===== config.mk =====
export PLATFORM = ihp-sg13g2
export DESIGN_NAME = mem_arbiter
export DESIGN_NICKNAME = d
export VERILOG_FILES = /design/src/rtl/mem_arbiter.sv
export SDC_FILE = /design/constraint.sdc
export NUM_CORES = 1
export LEC_CHECK = 0
export BUFFER_PORTS_ARGS = -buffer_cell sg13g2_buf_2
export CORE_UTILIZATION = 47
export CTS_CLUSTER_SIZE = 6
export DETAILED_ROUTE_END_ITERATION = 7
export PLACE_DENSITY = 0.81
export REMOVE_ABC_BUFFERS = 1
export SYNTH_ARGS = -nofsm -noshare
export SYNTH_HDL_FRONTEND = slang
export SYNTH_SLANG_ARGS = --single-unit

===== constraint.sdc =====
create_clock -name clk -period 2.3 [get_ports clk]
set_input_delay 0.23 -clock clk [delete_from_list [all_inputs] [get_ports clk]]
set_output_delay 0.23 -clock clk [all_outputs]
set_load 0.01 [all_outputs]

===== src/rtl/mem_arbiter.sv =====
// mem_arbiter: round-robin arbiter giving a CPU and a DMA requester exclusive
// LAT-cycle access to a single memory port.
module mem_arbiter #(
    parameter int AW  = 13,
    parameter int DW  = 8,
    parameter int LAT = 2
) (
    input  logic          clk,
    input  logic          rst,
    input  logic          cpu_req,
    input  logic          cpu_we,
    input  logic [AW-1:0] cpu_addr,
    input  logic [DW-1:0] cpu_wdata,
    input  logic          dma_req,
    input  logic          dma_we,
    input  logic [AW-1:0] dma_addr,
    input  logic [DW-1:0] dma_wdata,
    output logic          cpu_gnt,
    output logic          dma_gnt,
    output logic          cpu_done,
    output logic          dma_done,
    output logic [DW-1:0] rdata,
    output logic [AW-1:0] mem_addr,
    output logic [DW-1:0] mem_wdata,
    output logic          mem_read,
    output logic          mem_write,
    input  logic [DW-1:0] mem_rdata
);
    typedef enum logic [1:0] {IDLE, ACCESS, RESP} state_t;
    state_t        state_q, state_d;
    logic [2:0]    cnt_q, cnt_d;
    logic          last_dma_q, last_dma_d;
    logic          own_dma_q, own_dma_d;
    logic          we_q, we_d;
    logic [AW-1:0] addr_q, addr_d;
    logic [DW-1:0] wdata_q, wdata_d;
    logic [DW-1:0] rdata_q, rdata_d;
    logic          win_dma;
    // On a tie the requester that did not own the memory last time wins.
    assign win_dma = dma_req & (~cpu_req | ~last_dma_q);
    always_comb begin
        state_d    = state_q;
        cnt_d      = cnt_q;
        last_dma_d = last_dma_q;
        own_dma_d  = own_dma_q;
        we_d       = we_q;
        addr_d     = addr_q;
        wdata_d    = wdata_q;
        rdata_d    = rdata_q;
        case (state_q)
            IDLE: if (cpu_req | dma_req) begin
                state_d    = ACCESS;
                cnt_d      = 3'(LAT - 1);
                own_dma_d  = win_dma;
                last_dma_d = win_dma;
                we_d       = win_dma ? dma_we : cpu_we;
                addr_d     = win_dma ? dma_addr : cpu_addr;
                wdata_d    = win_dma ? dma_wdata : cpu_wdata;
            end
            ACCESS: if (cnt_q == 3'd0) begin
                state_d = RESP;
                rdata_d = we_q ? rdata_q : mem_rdata;
            end else begin
                cnt_d = cnt_q - 3'd1;
            end
            RESP:    state_d = IDLE;
            default: state_d = IDLE;
        endcase
    end
    always_ff @(posedge clk) begin
        if (rst) begin
            state_q    <= IDLE;
            cnt_q      <= '0;
            last_dma_q <= 1'b1;
            own_dma_q  <= 1'b0;
            we_q       <= 1'b0;
            addr_q     <= '0;
            wdata_q    <= '0;
            rdata_q    <= '0;
        end else begin
            state_q    <= state_d;
            cnt_q      <= cnt_d;
            last_dma_q <= last_dma_d;
            own_dma_q  <= own_dma_d;
            we_q       <= we_d;
            addr_q     <= addr_d;
            wdata_q    <= wdata_d;
            rdata_q    <= rdata_d;
        end
    end
    assign cpu_gnt   = (state_q != IDLE) & ~own_dma_q;
    assign dma_gnt   = (state_q != IDLE) & own_dma_q;
    assign cpu_done  = (state_q == RESP) & ~own_dma_q;
    assign dma_done  = (state_q == RESP) & own_dma_q;
    assign rdata     = rdata_q;
    assign mem_read  = (state_q == ACCESS) & ~we_q;
    assign mem_write = (state_q == ACCESS) & we_q;
    assign mem_addr  = (state_q == ACCESS) ? addr_q : '0;
    assign mem_wdata = (state_q == ACCESS) ? wdata_q : '0;
endmodule


===== ihp-sg13g2_excerpts/config.mk =====
# From ihp-sg13g2/config.mk (excerpt)
# The design's config.mk overrides what is set with ?=.
export DONT_USE_CELLS += \
sg13g2_lgcp_1 \
sg13g2_sighold \
sg13g2_slgcp_1 \
sg13g2_dfrbp_2
export MIN_ROUTING_LAYER    ?= Metal2
export MAX_ROUTING_LAYER    ?= Metal5

===== ihp-sg13g2_excerpts/tech.lef =====
# From ihp-sg13g2/lef/sg13g2_tech.lef (excerpt)
LAYER Metal2
  TYPE ROUTING ;
  DIRECTION VERTICAL ;
  PITCH 0.48 ;
  WIDTH 0.20 ;
END Metal2
LAYER Metal3
  TYPE ROUTING ;
  DIRECTION HORIZONTAL ;
  PITCH 0.42 ;
  WIDTH 0.20 ;
END Metal3
LAYER Metal4
  TYPE ROUTING ;
  DIRECTION VERTICAL ;
  PITCH 0.48 ;
  WIDTH 0.20 ;
END Metal4
LAYER Metal5
  TYPE ROUTING ;
  DIRECTION HORIZONTAL ;
  PITCH 0.42 ;
  WIDTH 0.20 ;
END Metal5
# From ihp-sg13g2/lef/sg13g2_stdcell.lef (excerpt)
SITE CoreSite
  CLASS CORE ;
  SIZE 0.48 BY 3.78 ;
END CoreSite

===== ihp-sg13g2_excerpts/setRC.tcl =====
# From ihp-sg13g2/setRC.tcl (excerpt)
# kohm/um and pF/um, for estimates until the routed wires are extracted.
set_layer_rc -layer Metal2 -resistance 2.53519E-03 -capacitance 1.69121E-04
set_layer_rc -layer Metal3 -resistance 1.54329E-03 -capacitance 1.82832E-04
set_layer_rc -layer Metal4 -resistance 6.31424E-04 -capacitance 1.66454E-04
set_layer_rc -layer Metal5 -resistance 6.84051E-04 -capacitance 8.57431E-05
set_wire_rc -signal -resistance 2.07259E-03 -capacitance 1.73072E-04
set_wire_rc -clock -resistance 2.48603E-03 -capacitance 1.44812E-04

===== ihp-sg13g2_excerpts/cells.lib =====
/* Parts of the Liberty data used for synthesis and timing (excerpt, values as in the source). It
   holds, for a selection of cell families, the type with the most total area after synthesis of the
   first run. It also covers part of the worst setup path after layout of the first run. Delay
   tables are given for some arcs of that path, cut to the rows and columns near its slews and
   loads. Everything else is left out. */
/* ihp-sg13g2/lib/sg13g2_stdcell_typ_1p20V_25C.lib */
library (sg13g2_stdcell_typ_1p20V_25C) {
  delay_model : table_lookup;
  capacitive_load_unit (1,pf);
  leakage_power_unit : "1pW";
  time_unit : "1ns";
  voltage_unit : "1V";
  input_threshold_pct_fall : 50;
  input_threshold_pct_rise : 50;
  nom_temperature : 25;
  nom_voltage : 1.2;
  output_threshold_pct_fall : 50;
  output_threshold_pct_rise : 50;
  slew_lower_threshold_pct_fall : 20;
  slew_lower_threshold_pct_rise : 20;
  slew_upper_threshold_pct_fall : 80;
  slew_upper_threshold_pct_rise : 80;
  operating_conditions (sg13g2_stdcell_typ_1p20V_25C) {
    process : 1;
    temperature : 25;
    voltage : 1.2;
  }
  lu_table_template (TIMING_DELAY_7x7ds1) {
    variable_1 : input_net_transition;
    variable_2 : total_output_net_capacitance;
  }
  cell (sg13g2_a221oi_1) {
    area : 14.5152;
    cell_leakage_power : 157.856;
    pin (Y) {
      direction : "output";
      function : "!((A1*A2)+(B1*B2)+C1)";
    }
    pin (A1) {
      direction : "input";
      capacitance : 0.00296655;
    }
    pin (A2) {
      direction : "input";
      capacitance : 0.00300247;
    }
    pin (B1) {
      direction : "input";
      capacitance : 0.00292453;
    }
    pin (B2) {
      direction : "input";
      capacitance : 0.00302059;
    }
    pin (C1) {
      direction : "input";
      capacitance : 0.0028559;
    }
  }
  cell (sg13g2_and2_1) {
    area : 9.072;
    cell_leakage_power : 137.61;
    pin (X) {
      direction : "output";
      function : "(A*B)";
    }
    pin (A) {
      direction : "input";
      capacitance : 0.00254256;
    }
    pin (B) {
      direction : "input";
      capacitance : 0.00253612;
    }
  }
  cell (sg13g2_buf_2) {
    area : 9.072;
    pin (X) {
      direction : "output";
      function : "A";
      timing () {
        related_pin : "A";
        timing_sense : positive_unate;
        timing_type : combinational;
        cell_rise (TIMING_DELAY_7x7ds1) {
          index_1 ("0.0186, 0.0966");
          index_2 ("0.001, 0.0468");
          values ( \
            "0.0560683, 0.126202", \
            "0.0935084, 0.164723" \
          );
        }
      }
    }
    pin (A) {
      direction : "input";
      capacitance : 0.00261926;
    }
  }
  cell (sg13g2_dfrbpq_1) {
    area : 48.9888;
    cell_leakage_power : 510.516;
    pin (Q) {
      direction : "output";
      function : "IQ";
      timing () {
        related_pin : "CLK";
        timing_sense : non_unate;
        timing_type : rising_edge;
        cell_rise (TIMING_DELAY_7x7ds1) {
          index_1 ("0.0186, 0.0966");
          index_2 ("0.001, 0.0234, 0.039");
          values ( \
            "0.156312, 0.221556, 0.264872", \
            "0.193883, 0.259702, 0.303134" \
          );
        }
      }
    }
    pin (CLK) {
      direction : "input";
      capacitance : 0.00276968;
    }
    pin (D) {
      direction : "input";
      capacitance : 0.00141962;
    }
    pin (RESET_B) {
      direction : "input";
      capacitance : 0.00508666;
    }
    ff (IQ,IQN) {
      clear : "RESET_B'";
      clocked_on : "CLK";
      next_state : "D";
    }
  }
  cell (sg13g2_nand2b_1) {
    area : 9.072;
    pin (Y) {
      direction : "output";
      function : "!(!A_N*B)";
      timing () {
        related_pin : "B";
        timing_sense : negative_unate;
        timing_type : combinational;
        cell_fall (TIMING_DELAY_7x7ds1) {
          index_1 ("0.0966, 0.174");
          index_2 ("0.0234, 0.039");
          values ( \
            "0.167966, 0.232847", \
            "0.198831, 0.266945" \
          );
        }
      }
    }
    pin (A_N) {
      direction : "input";
      capacitance : 0.00224218;
    }
    pin (B) {
      direction : "input";
      capacitance : 0.00302537;
    }
  }
  cell (sg13g2_nor2_1) {
    area : 7.2576;
    pin (Y) {
      direction : "output";
      function : "!(A+B)";
      timing () {
        related_pin : "B";
        timing_sense : negative_unate;
        timing_type : combinational;
        cell_rise (TIMING_DELAY_7x7ds1) {
          index_1 ("0.0186, 0.0966, 0.174, 0.3294");
          index_2 ("0.001, 0.0234");
          values ( \
            "0.0354437, 0.167884", \
            "0.0583183, 0.203188", \
            "0.0706742, 0.236449", \
            "0.0875366, 0.294866" \
          );
        }
      }
    }
    pin (A) {
      direction : "input";
      capacitance : 0.00304068;
    }
    pin (B) {
      direction : "input";
      capacitance : 0.00291906;
    }
  }
  cell (sg13g2_o21ai_1) {
    area : 9.072;
    cell_leakage_power : 126.64;
    pin (Y) {
      direction : "output";
      function : "!((A1+A2)*B1)";
    }
    pin (A1) {
      direction : "input";
      capacitance : 0.00337155;
    }
    pin (A2) {
      direction : "input";
      capacitance : 0.0033406;
    }
    pin (B1) {
      direction : "input";
      capacitance : 0.00320963;
    }
  }
}

; Use of the excerpt's cells after synthesis of the first run
[synth_cell_usage]
columns = cell, count, total_area_um2
row1 = dfrbpq_1, 37, 1812.6
row2 = a221oi_1, 44, 638.7
row3 = o21ai_1, 25, 226.8
row4 = and2_1, 23, 208.7
row5 = nor2_1, 26, 188.7
row6 = buf_2, 2, 18.1
row7 = nand2b_1, 2, 18.1
row8 = other types (17), 103, 894.4
row9 = total, 262, 4006.1

; Worst setup path after layout of the first run, arc by arc
; Extracted parasitics: loads include the wires, and delays are computed at the effective capacitance, not at the whole load.
[layout_launch]
path_type = register -> output
launch_clock_arrival_ns = 0.2132
[layout_arcs]
columns = cell, arc, edges, wire_delay_in_ns, input_transition_ns, output_load_pF, cell_delay_ns
row1 = dfrbpq_1, CLK -> Q, rise -> rise, 0.0000, 0.0400, 0.0249, 0.2360
row2 = nand2b_1, B -> Y, rise -> fall, 0.0002, 0.1070, 0.0306, 0.2018
row3 = buf_1, A -> X, fall -> fall, 0.0002, 0.1856, 0.0360, 0.1935
row4 = buf_1, A -> X, fall -> fall, 0.0012, 0.1182, 0.0335, 0.1703
row5 = nor2_1, B -> Y, fall -> rise, 0.0006, 0.1096, 0.0056, 0.0910
row6 = buf_2, A -> X, rise -> rise, 0.0001, 0.0775, 0.0128, 0.1026
[layout_capture]
arrival_ns = 1.2109
required_ns = 2.0700
path_slack_ns = 0.8591

==> results of run 1 <==
-- area by class of cell --
type | count | area, um2 | share of cell area (%)
clock buffer | 9 | 130.6 | 2.485
inverter | 28 | 152.4 | 2.900
timing repair buffer | 122 | 1049 | 19.95
sequential | 37 | 1813 | 34.48
tie | 37 | 268.5 | 5.109
multi-input combinational | 169 | 1827 | 34.76
clock inverter | 3 | 16.33 | 0.3107
-- synthesized netlist by cell type, drive strengths merged --
| master | n |
|---|---|
| a221oi | 44 |
| dfrbpq | 37 |
| inv | 28 |
| buf | 27 |
| nor2 | 27 |
| o21ai | 25 |
| and2 | 23 |
| nor2b | 18 |
| mux2 | 8 |
| or2 | 5 |
| a21oi | 4 |
| nor3 | 3 |
| a21o | 2 |
| a22oi | 2 |
| nand2 | 2 |
| nand2b | 2 |
| nor4 | 2 |
| and4 | 1 |
| nand3 | 1 |
| tiehi | 1 |
-- logic make-up (layout without fill, tap and decap cells) --
family                 Yosys count  after routing  share of synthesized area, %
and+or+nand+nor                 84             84                         18.30
AOI/OAI and AO/OA               77             77                         23.69
buffers and inverters           55            162                         8.968
DFF                             37             37                         45.25
muxes                            8              8                         3.623
other                            1             37                        0.1812
-- cells in the final DEF (no fill, tap or decap), drive strengths merged, types with 3 or more instances in the layout --
cell,netlist,routed
a21oi,4,4
a221oi,44,44
and2,23,23
buf,27,131
dfrbpq,37,37
inv,28,31
mux2,8,8
nor2,27,27
nor2b,18,18
nor3,3,3
o21ai,25,25
or2,5,5
tiehi,1,37
-- metal layers --
| metal | up-vias | wire length [um] | share of wire (%) | global-route usage, % |
|---|---|---|---|---|
| Metal4 | 3 | 368 | 3.9 | 0.2955 |
| Metal1 | 1205 | - | - | - |
| Metal2 | 966 | 5260 | 55 | 22.55 |
| Metal3 | 73 | 3891 | 41 | 12.29 |
| Metal5 | - | 31 | 0.32 | 0 |
-- metrics by stage --
stage | cells | hold WS (ns) | utilization, % | area [um2] | power (mW)
after floorplan | 271 | 0.2783 | - | 4061 | 1.129
after global placement | 393 | 0.2988 | 61.43 | 5109 | 1.249
after detailed placement | 393 | 0.3028 | 61.43 | 5109 | 1.259
after CTS | 405 | 0.1588 | 63.20 | 5256 | 1.558
after global routing | 405 | 0.1558 | 63.20 | 5256 | 1.626
final | 405 | 0.1688 | 63.20 | 5256 | 1.549
-- worst paths after layout --
kind / from / cells after the start / to / slack [ns]
setup / recovery: state_q[0] / 5 / mem_wdata[7] / 0.86
hold / removal: rst / 2 / own_dma_q / 0.17
setup reg to reg: state_q[0] / 3 / rdata[6] / 1.01
hold reg to reg: addr_q[10] / 2 / addr_q[10] / 0.31
-- sequential cells by signal, indices dropped and copies added (netlist names) --
name and flops:
addr_q 13, rdata 8, wdata_q 8, cnt_q 3
state_q 2, last_dma_q 1, own_dma_q 1, we_q 1
-- worst register-to-register path: stages, from the launching register on --
cell,delay (ns)
dfrbpq_1,0.24
nand2b_1,0.20
nor4_2,0.48
mux2_1,0.26
-- power breakdown --
group	internal, mW	switching (mW)
sequential	0.949	0.0154
combinational	0.123	0.163
clock	0.147	0.150
total	1.22	0.329
==> run_results.csv, run 1 <==
group,metric,value,unit
clocking,cts_buffers,9,
floorplan,rows,24,
drt,num_vias,2247,
grt,gr-usage-all-layers,8.461,%
placed_design,preCtsSetupSlack,1.028,ns
yosys,netlist_area,4006,um2
outcome,status,"complete, no violations",
clocking,postCtsHoldBufs,0,
floorplan,io_pins,91,
sta,finalHoldViolCount,0,
sta,finClkSkew,0.006433,ns
clocking,clockBufferDepth,2,
critical_path,path_buf_inv,3,
placed_design,dp_hpwl,7782,um
critical_path,end_kind,"output port",
power_and_ir_drop,leakage,215.3,nW
clocking,htreeDepth,3,
yosys,synth_top_area_share,45.25,%
floorplan,dieHeight,127.3,um
finish,syn2layout_area_growth,31.20,%
sta,max_slew_margin,79.56,%
finish,drive_gt1_share,24.94,%
power_and_ir_drop,worst_ir_drop_vdd,2.398,mV
sta,period_needed,1.441,ns
grt,grt_pass1_vias,2421,
grt,grt_pass1_wl,15270,um
floorplan,die_area,16210,um2
sta,tns,0,ns
drt,detail-route-antenna-nets,0,
drt,drt_wl_total,9551,um
critical_path,critPathMaxFanout,8,
finish,nFillCells,457,
sta,fanout_violations,0,
critical_path,critPathTopFamily,"buffers and inverters",
clocking,cts.sinks,37,
critical_path,crit_path_frequent_cell,"buf_1",
yosys,syn_area_per_cell,15.29,um2
yosys,syn_inst,262,
run,cap_violations,0,
clocking,clk_latency,0.22,ns
finish,diodes,0,
critical_path,slowest_stage,"dfrbpq_1",
drt,first_pass_iters,4,
min_path,hold_class,"in -> reg",
clocking,cts_tree,"built",
yosys,synth_top_area_cell,"dfrbpq_1",
sta,period_share,62.65,%
critical_path,worstPathRequired,2.07,ns
power_and_ir_drop,power_per_cell_area,294.7,nW/um2
yosys,synth-seq-cells,37,
floorplan,start_util,48.17,%
yosys,ys_seq_area_share,45.25,%
yosys,ys_top_cells_by_area,"dfrbpq_1 45%, a221oi_1 16%, o21ai_1 5.7%",
drt,drt_iter0_markers,125,
sta,finalSetupViolCount,0,
critical_path,crit_arrival,1.21,ns
critical_path,cp-start-kind,"register",
sta,rsz0062_at_grt,"false",
floorplan,core_region_area,8317,um2
finish,finalNetCount,460,
sta,fin_ws,0.8591,ns
drt,viasPerCell,5.548,
placed_design,io_buffers,90,
sta,worst_pin_slew,0.5125,ns
clocking,cts-resized-gates,0,
floorplan,tap-cell-count,0,
critical_path,max_stage_delay,0.24,ns
yosys,synth.yosys.warnings,1,
clocking,clk_pin_slew,0.04,ns
drt,post-route-drc-count,0,
clocking,cts_root_buf,"buf_4",
sta,fmax,694.0,MHz
critical_path,critPathKind,"reg -> out",
yosys,synth_cell_types,24,
drt,route.detailed.wl_per_inst,23.58,um
critical_path,crit_path_cell_trace,"nand2b_1 -> buf_1 -> buf_1 -> nor2_1 -> buf_2",
grt,gr-total-overflow,0,
clocking,cts_setup_buffers,0,
grt,grt_max_degree,9,
floorplan,die_w,127.3,um
sta,slew_violations,0,
placed_design,routabilityCongestion,0.5383,
grt,antenna_found_initial,0,
(Power assumes the default switching activity.)
==> run 2: changes to the inputs <==
--- a/config.mk
+++ b/config.mk
@@ -6,10 +6,10 @@
 export NUM_CORES = 1
 export LEC_CHECK = 0
 export BUFFER_PORTS_ARGS = -buffer_cell sg13g2_buf_2
-export CORE_UTILIZATION = 47
+export CORE_UTILIZATION = 46
 export CTS_CLUSTER_SIZE = 6
 export DETAILED_ROUTE_END_ITERATION = 7
-export PLACE_DENSITY = 0.81
+export PLACE_DENSITY = 0.83
 export REMOVE_ABC_BUFFERS = 1
 export SYNTH_ARGS = -nofsm -noshare
 export SYNTH_HDL_FRONTEND = slang
==> constraint.sdc (replaced) <==
create_clock -name clk -period 1.22 [get_ports clk]
set_input_delay 0.122 -clock clk [delete_from_list [all_inputs] [get_ports clk]]
set_output_delay 0.122 -clock clk [all_outputs]
set_load 0.01 [all_outputs]
==> run 2 against run 1 <==
Net effect: total power rose by 89%; sequential cell count did not move; final cell count rose by 1.7%; via count rose by 2.3%; utilization rose by 0.55 points; non-clock buffer count rose by 7; clock skew fell by 0.0038 ns.
==> run_results.csv, run 2 (synthesis results as in run 1) <==
group,metric,value,unit
outcome,status,"complete, no violations",
clocking,htreeDepth,3,
finish,nFillCells,467,
sta,fmax,911.2,MHz
clocking,clk_latency,0.22,ns
placed_design,postPlaceCellArea,5196,um2
finish,finalNetCount,467,
floorplan,start_util,47.67,%
grt,antenna_found_initial,0,
sta,fin_hold_ws,0.06912,ns
sta,slew_violations,0,
power_and_ir_drop,swShare,20.98,%
drt,viasPerCell,5.580,
finish,regMostFlops,"addr_q",
power_and_ir_drop,combPwrFrac,19.1,%
min_path,holdCritStartpoint,"rst",
critical_path,startpoint,"state_q[1]",
critical_path,cp-start-kind,"register",
finish,final_cell_mix,"96 x buf_2, 44 x a221oi_1, 37 x tiehi",
floorplan,die_w,128.3,um
placed_design,routabilityCongestion,0.5286,
min_path,hold_class,"in -> reg",
grt,grt_max_degree,9,
critical_path,critPathMaxFanout,8,
placed_design,preCtsSetupSlack,0.1920,ns
critical_path,worstPathRequired,1.10,ns
drt,metal3RoutedLength,3815,um
power_and_ir_drop,seq_power_share,62.1,%
clocking,clk_pin_slew,0.04,ns
run,cap_violations,0,
floorplan,dieHeight,128.3,um
finish,final_area,5358,um2
clocking,cts.sinks,37,
critical_path,r2r-end,"rdata[6]",
drt,detail-route-antenna-nets,0,
finish,instances_no_fill,412,
grt,grt_pass1_vias,2359,
min_path,holdPathStages,2,
finish,largest_register_ffs,13,
power_and_ir_drop,power,2.934,mW
drt,first_pass_iters,4,
sta,fin_ws,0.1226,ns
floorplan,rows,24,
drt,top_layer_used,"Metal4",
drt,drt_iter0_markers,162,
clocking,cts_buffers,9,
drt,drt_wl_total,9541,um
floorplan,die_area,16470,um2
sta,worst_pin_slew,0.2367,ns
drt,num_vias,2299,
finish,post-route-util,63.75,%
sta,period_needed,1.097,ns
critical_path,r2r_cells,4,
min_path,min_to,"state_q[0]",
placed_design,io_buffers,90,
finish,layout_commonest_cell,"buf_2",
clocking,cts_setup_buffers,0,
grt,gr-usage-all-layers,8.218,%
power_and_ir_drop,p_int,2.318,mW
clocking,cts_tree,"built",
power_and_ir_drop,power_frac_clock,18.9,%
sta,tns,0,ns
sta,finalHoldViolCount,0,
critical_path,r2r_start,"state_q[1]",
power_and_ir_drop,leakage,217.0,nW
power_and_ir_drop,worst_ir_drop_vdd,4.240,mV
sta,finalSetupViolCount,0,
grt,grt_pass1_wl,15050,um
sta,finClkSkew,0.002587,ns
critical_path,critPathKind,"reg -> out",
finish,syn2layout_area_growth,33.74,%
floorplan,tap-cell-count,0,
critical_path,end_kind,"output port",
finish,drive_gt1_share,27.18,%
sta,rsz0062_at_grt,"false",
clocking,postCtsHoldBufs,0,
floorplan,core_region_area,8404,um2
placed_design,placed_cells,400,
grt,gr-total-overflow,0,
clocking,cts_root_buf,"buf_4",
clocking,clockBufferDepth,2,
drt,wl_metal4,263,um
sta,max_slew_margin,90.56,%
placed_design,dp_hpwl,7808,um
floorplan,io_pins,91,
sta,period_share,89.95,%
power_and_ir_drop,power_per_cell_area,547.6,nW/um2
sta,fanout_violations,0,
drt,metal2_length,5462,um
drt,post-route-drc-count,0,
finish,diodes,0,
drt,route.detailed.wl_per_inst,23.16,um
critical_path,crit_arrival,0.98,ns
critical_path,rrSetupSlack,0.20,ns
power_and_ir_drop,power.switching,615.7,uW
-- run 2: worst max-delay path, stage by stage (launching register included) --
cell      delay [ns]
dfrbpq_1        0.21
nand2b_1        0.12
buf_2           0.14
buf_2           0.13
nor2_1          0.07
buf_2           0.10
-- run 2: cell type report --
type / count / area (um2) / area share (%)
tie cells: 37 / 268.5 / 5.012
repair buffers: 129 / 1149 / 21.44
inverters: 28 / 152.4 / 2.845
multi-input cells: 169 / 1827 / 34.10
clock buffers: 9 / 130.6 / 2.438
flip-flops and latches: 37 / 1814 / 33.86
clock inverters: 3 / 16.33 / 0.3048
-- run 2: power groups by stage --
stage	registers, mW	logic (mW)	clock network, mW
6_report	1.82	0.560	0.553
5_1_grt	1.83	0.622	0.628
4_1_cts	1.82	0.554	0.572
3_5_place_dp	1.84	0.550	0
3_3_place_gp	1.83	0.539	0
2_1_floorplan	1.83	0.294	0
-- run 2: layer usage --
metal,global-route usage [%],vias to the layer above
Metal5,0,-
Metal4,0,0
Metal3,11.63,74
Metal2,22.56,1008
Metal1,-,1217
-- run 2: repair_timing --
item	4_1_cts	5_1_grt
endpoints found under the setup margin	8	22
gates resized for setup	1	5
hold endpoints to repair	0	0
-- run 2: worst max path at each step --
stage / endpoint / slack (ns) / cells past startpoint
after floorplan: rdata[0] / -0.20 / 3
after global placement: rdata[3] / 0.21 / 4
after CTS: mem_read / 0.02 / 5
final: mem_addr[8] / 0.12 / 5
after global routing: mem_addr[10] / 0.02 / 5
after detailed placement: rdata[6] / 0.19 / 4
==> run 3: changes to the inputs <==
--- a/config.mk
+++ b/config.mk
@@ -6,10 +6,11 @@
 export NUM_CORES = 1
 export LEC_CHECK = 0
 export BUFFER_PORTS_ARGS = -buffer_cell sg13g2_buf_2
-export CORE_UTILIZATION = 46
+export CORE_ASPECT_RATIO = 0.75
+export CORE_UTILIZATION = 47
 export CTS_CLUSTER_SIZE = 6
 export DETAILED_ROUTE_END_ITERATION = 7
-export PLACE_DENSITY = 0.83
+export PLACE_DENSITY = 0.81
 export REMOVE_ABC_BUFFERS = 1
 export SYNTH_ARGS = -nofsm -noshare
 export SYNTH_HDL_FRONTEND = slang
==> constraint.sdc (replaced) <==
create_clock -name clk -period 1.25 [get_ports clk]
set_input_delay 0.125 -clock clk [delete_from_list [all_inputs] [get_ports clk]]
set_output_delay 0.125 -clock clk [all_outputs]
set_load 0.01 [all_outputs]
==> run 3 against run 2 <==
Net effect: sequential power fell by 2%; setup slack worse by 0.025 ns; critical path depth unchanged; global-route usage rose by 0.22 points; total power shrank 2.0%; final cell count decreased by 0.24%; critical endpoint is now rdata[1].
==> run_results.csv, run 3 (synthesis results as in run 1) <==
group,metric,value,unit
power_and_ir_drop,p_int,2.261,mW
floorplan,die_area,16280,um2
min_path,hold_class,"in -> reg",
critical_path,end_kind,"register",
sta,finalSetupViolCount,0,
critical_path,crit_arrival,1.27,ns
finish,final_cell_mix,"100 x buf_2, 44 x a221oi_1, 37 x dfrbpq_1, 37 x tiehi, 31 x inv_1",
sta,finalHoldViolCount,0,
floorplan,io_pins,91,
power_and_ir_drop,seq_power_share,61.8,%
floorplan,dieHeight,115.0,um
clocking,cts_root_buf,"buf_4",
clocking,clk_pin_slew,0.04,ns
power_and_ir_drop,power_per_cell_area,537.7,nW/um2
grt,gr-usage-all-layers,8.439,%
sta,rsz0062_at_grt,"false",
critical_path,r2r_start,"state_q[1]",
grt,antenna_found_initial,0,
clocking,clk_latency,0.23,ns
sta,fmax,867.9,MHz
power_and_ir_drop,combPwrFrac,19.0,%
clocking,cts_buffers,9,
critical_path,critPathMaxFanout,8,
drt,first_pass_iters,4,
finish,regMostFlops,"addr_q",
drt,viasPerCell,5.557,
power_and_ir_drop,power_frac_clock,19.2,%
clocking,clockBufferDepth,2,
power_and_ir_drop,worst_ir_drop_vdd,5.016,mV
placed_design,routabilityCongestion,0.5439,
min_path,holdCritStartpoint,"cpu_addr[3]",
drt,num_vias,2284,
floorplan,tap-cell-count,0,
sta,fin_hold_ws,0.06709,ns
clocking,htreeDepth,3,
critical_path,crit_path_frequent_cell,"buf_1",
placed_design,dp_hpwl,7926,um
sta,period_share,92.17,%
floorplan,core_region_area,8020,um2
critical_path,worstPathRequired,1.37,ns
finish,final_area,5347,um2
placed_design,postPlaceCellArea,5175,um2
grt,grt_pass1_vias,2363,
critical_path,max_stage_delay,0.24,ns
drt,route.detailed.wl_per_inst,23.72,um
sta,slew_violations,0,
finish,diodes,0,
placed_design,io_buffers,90,
grt,grt_max_degree,9,
finish,nFillCells,422,
drt,post-route-drc-count,0,
run,cap_violations,0,
critical_path,startpoint,"state_q[1]",
drt,drt_wl_total,9750,um
critical_path,slowest_stage,"buf_1",
finish,largest_register_ffs,13,
sta,worst_pin_slew,0.2378,ns
finish,syn2layout_area_growth,33.47,%
drt,drt_iter0_markers,162,
floorplan,start_util,49.95,%
power_and_ir_drop,power.switching,613.6,uW
finish,drive_gt1_share,27.74,%
critical_path,cp-start-kind,"register",
drt,detail-route-antenna-nets,0,
finish,finalNetCount,466,
critical_path,crit_path_cell_trace,"nand2b_2 -> buf_1 -> nor4_2 -> buf_1 -> mux2_1",
sta,period_needed,1.152,ns
power_and_ir_drop,leakage,193.4,nW
grt,grt_pass1_wl,14980,um
finish,layout_commonest_cell,"buf_2",
sta,finClkSkew,0.004494,ns
grt,gr-total-overflow,0,
clocking,cts.sinks,37,
sta,max_slew_margin,90.52,%
critical_path,critPathKind,"reg -> reg",
floorplan,die_w,141.6,um
power_and_ir_drop,swShare,21.34,%
outcome,status,"complete, no violations",
sta,fanout_violations,0,
clocking,cts_tree,"built",
floorplan,rows,20,
-- run 3: layout make-up --
class,instances,area [um2],area share (%)
inverter,28,152.4,2.850
clock buffer,9,130.6,2.443
tie,37,268.5,5.022
multi-input combinational,169,1833,34.27
clock inverter,3,16.33,0.3054
sequential,37,1813,33.90
timing repair buffer,128,1134,21.21
-- run 3: power groups by stage --
stage	Sequential, mW	Clock (mW)	Combinational, mW
2_1_floorplan	1.79	0	0.287
4_1_cts	1.78	0.564	0.537
6_report	1.78	0.551	0.546
3_3_place_gp	1.79	0	0.524
5_1_grt	1.78	0.618	0.606
3_5_place_dp	1.80	0	0.534
-- run 3: path summary, 6_finish.rpt --
kind / end / slack, ns / depth (start not counted)
max: rdata[1] / 0.1 / 5
min: addr_q[3] / 0.07 / 3
max reg2reg: rdata[1] / 0.1 / 5
min reg2reg: addr_q[11] / 0.31 / 2
-- run 3: per-stage QoR --
stage | utilization [%] | setup slack (ns) | setup TNS (ns) | power [mW] | std cells
floorplan | - | -0.1659 | -1.327 | 2.077 | 271
CTS | 66.40 | 0.02871 | 0 | 2.879 | 410
global route | 66.67 | 0.003175 | 0 | 3.009 | 411
finish | 66.67 | 0.09782 | 0 | 2.875 | 411
global placement | 64.52 | 0.2203 | 0 | 2.316 | 398
detailed placement | 64.52 | 0.1795 | 0 | 2.330 | 398
-- run 3: critical path: cells and delay by family (launching register included) --
family | cells | cell delay [ns]
mux | 1 | 0.22
simple gates | 2 | 0.26
flops | 1 | 0.22
buf+inv | 2 | 0.34
-- run 3: metal layers --
layer / global-route usage [%] / vias up / wire length [um]
Metal1: - / 1217 / -
Metal2: 20.07 / 1003 / 4792
Metal3: 14.34 / 64 / 4717
Metal4: 0.08934 / 0 / 240
Metal5: 0 / - / 0
-- run 3: what timing repair did --
item,in CTS,in global routing
endpoints found under the setup margin,8,15
hold buffers,0,0
resized for setup,2,4
setup buffers,0,1
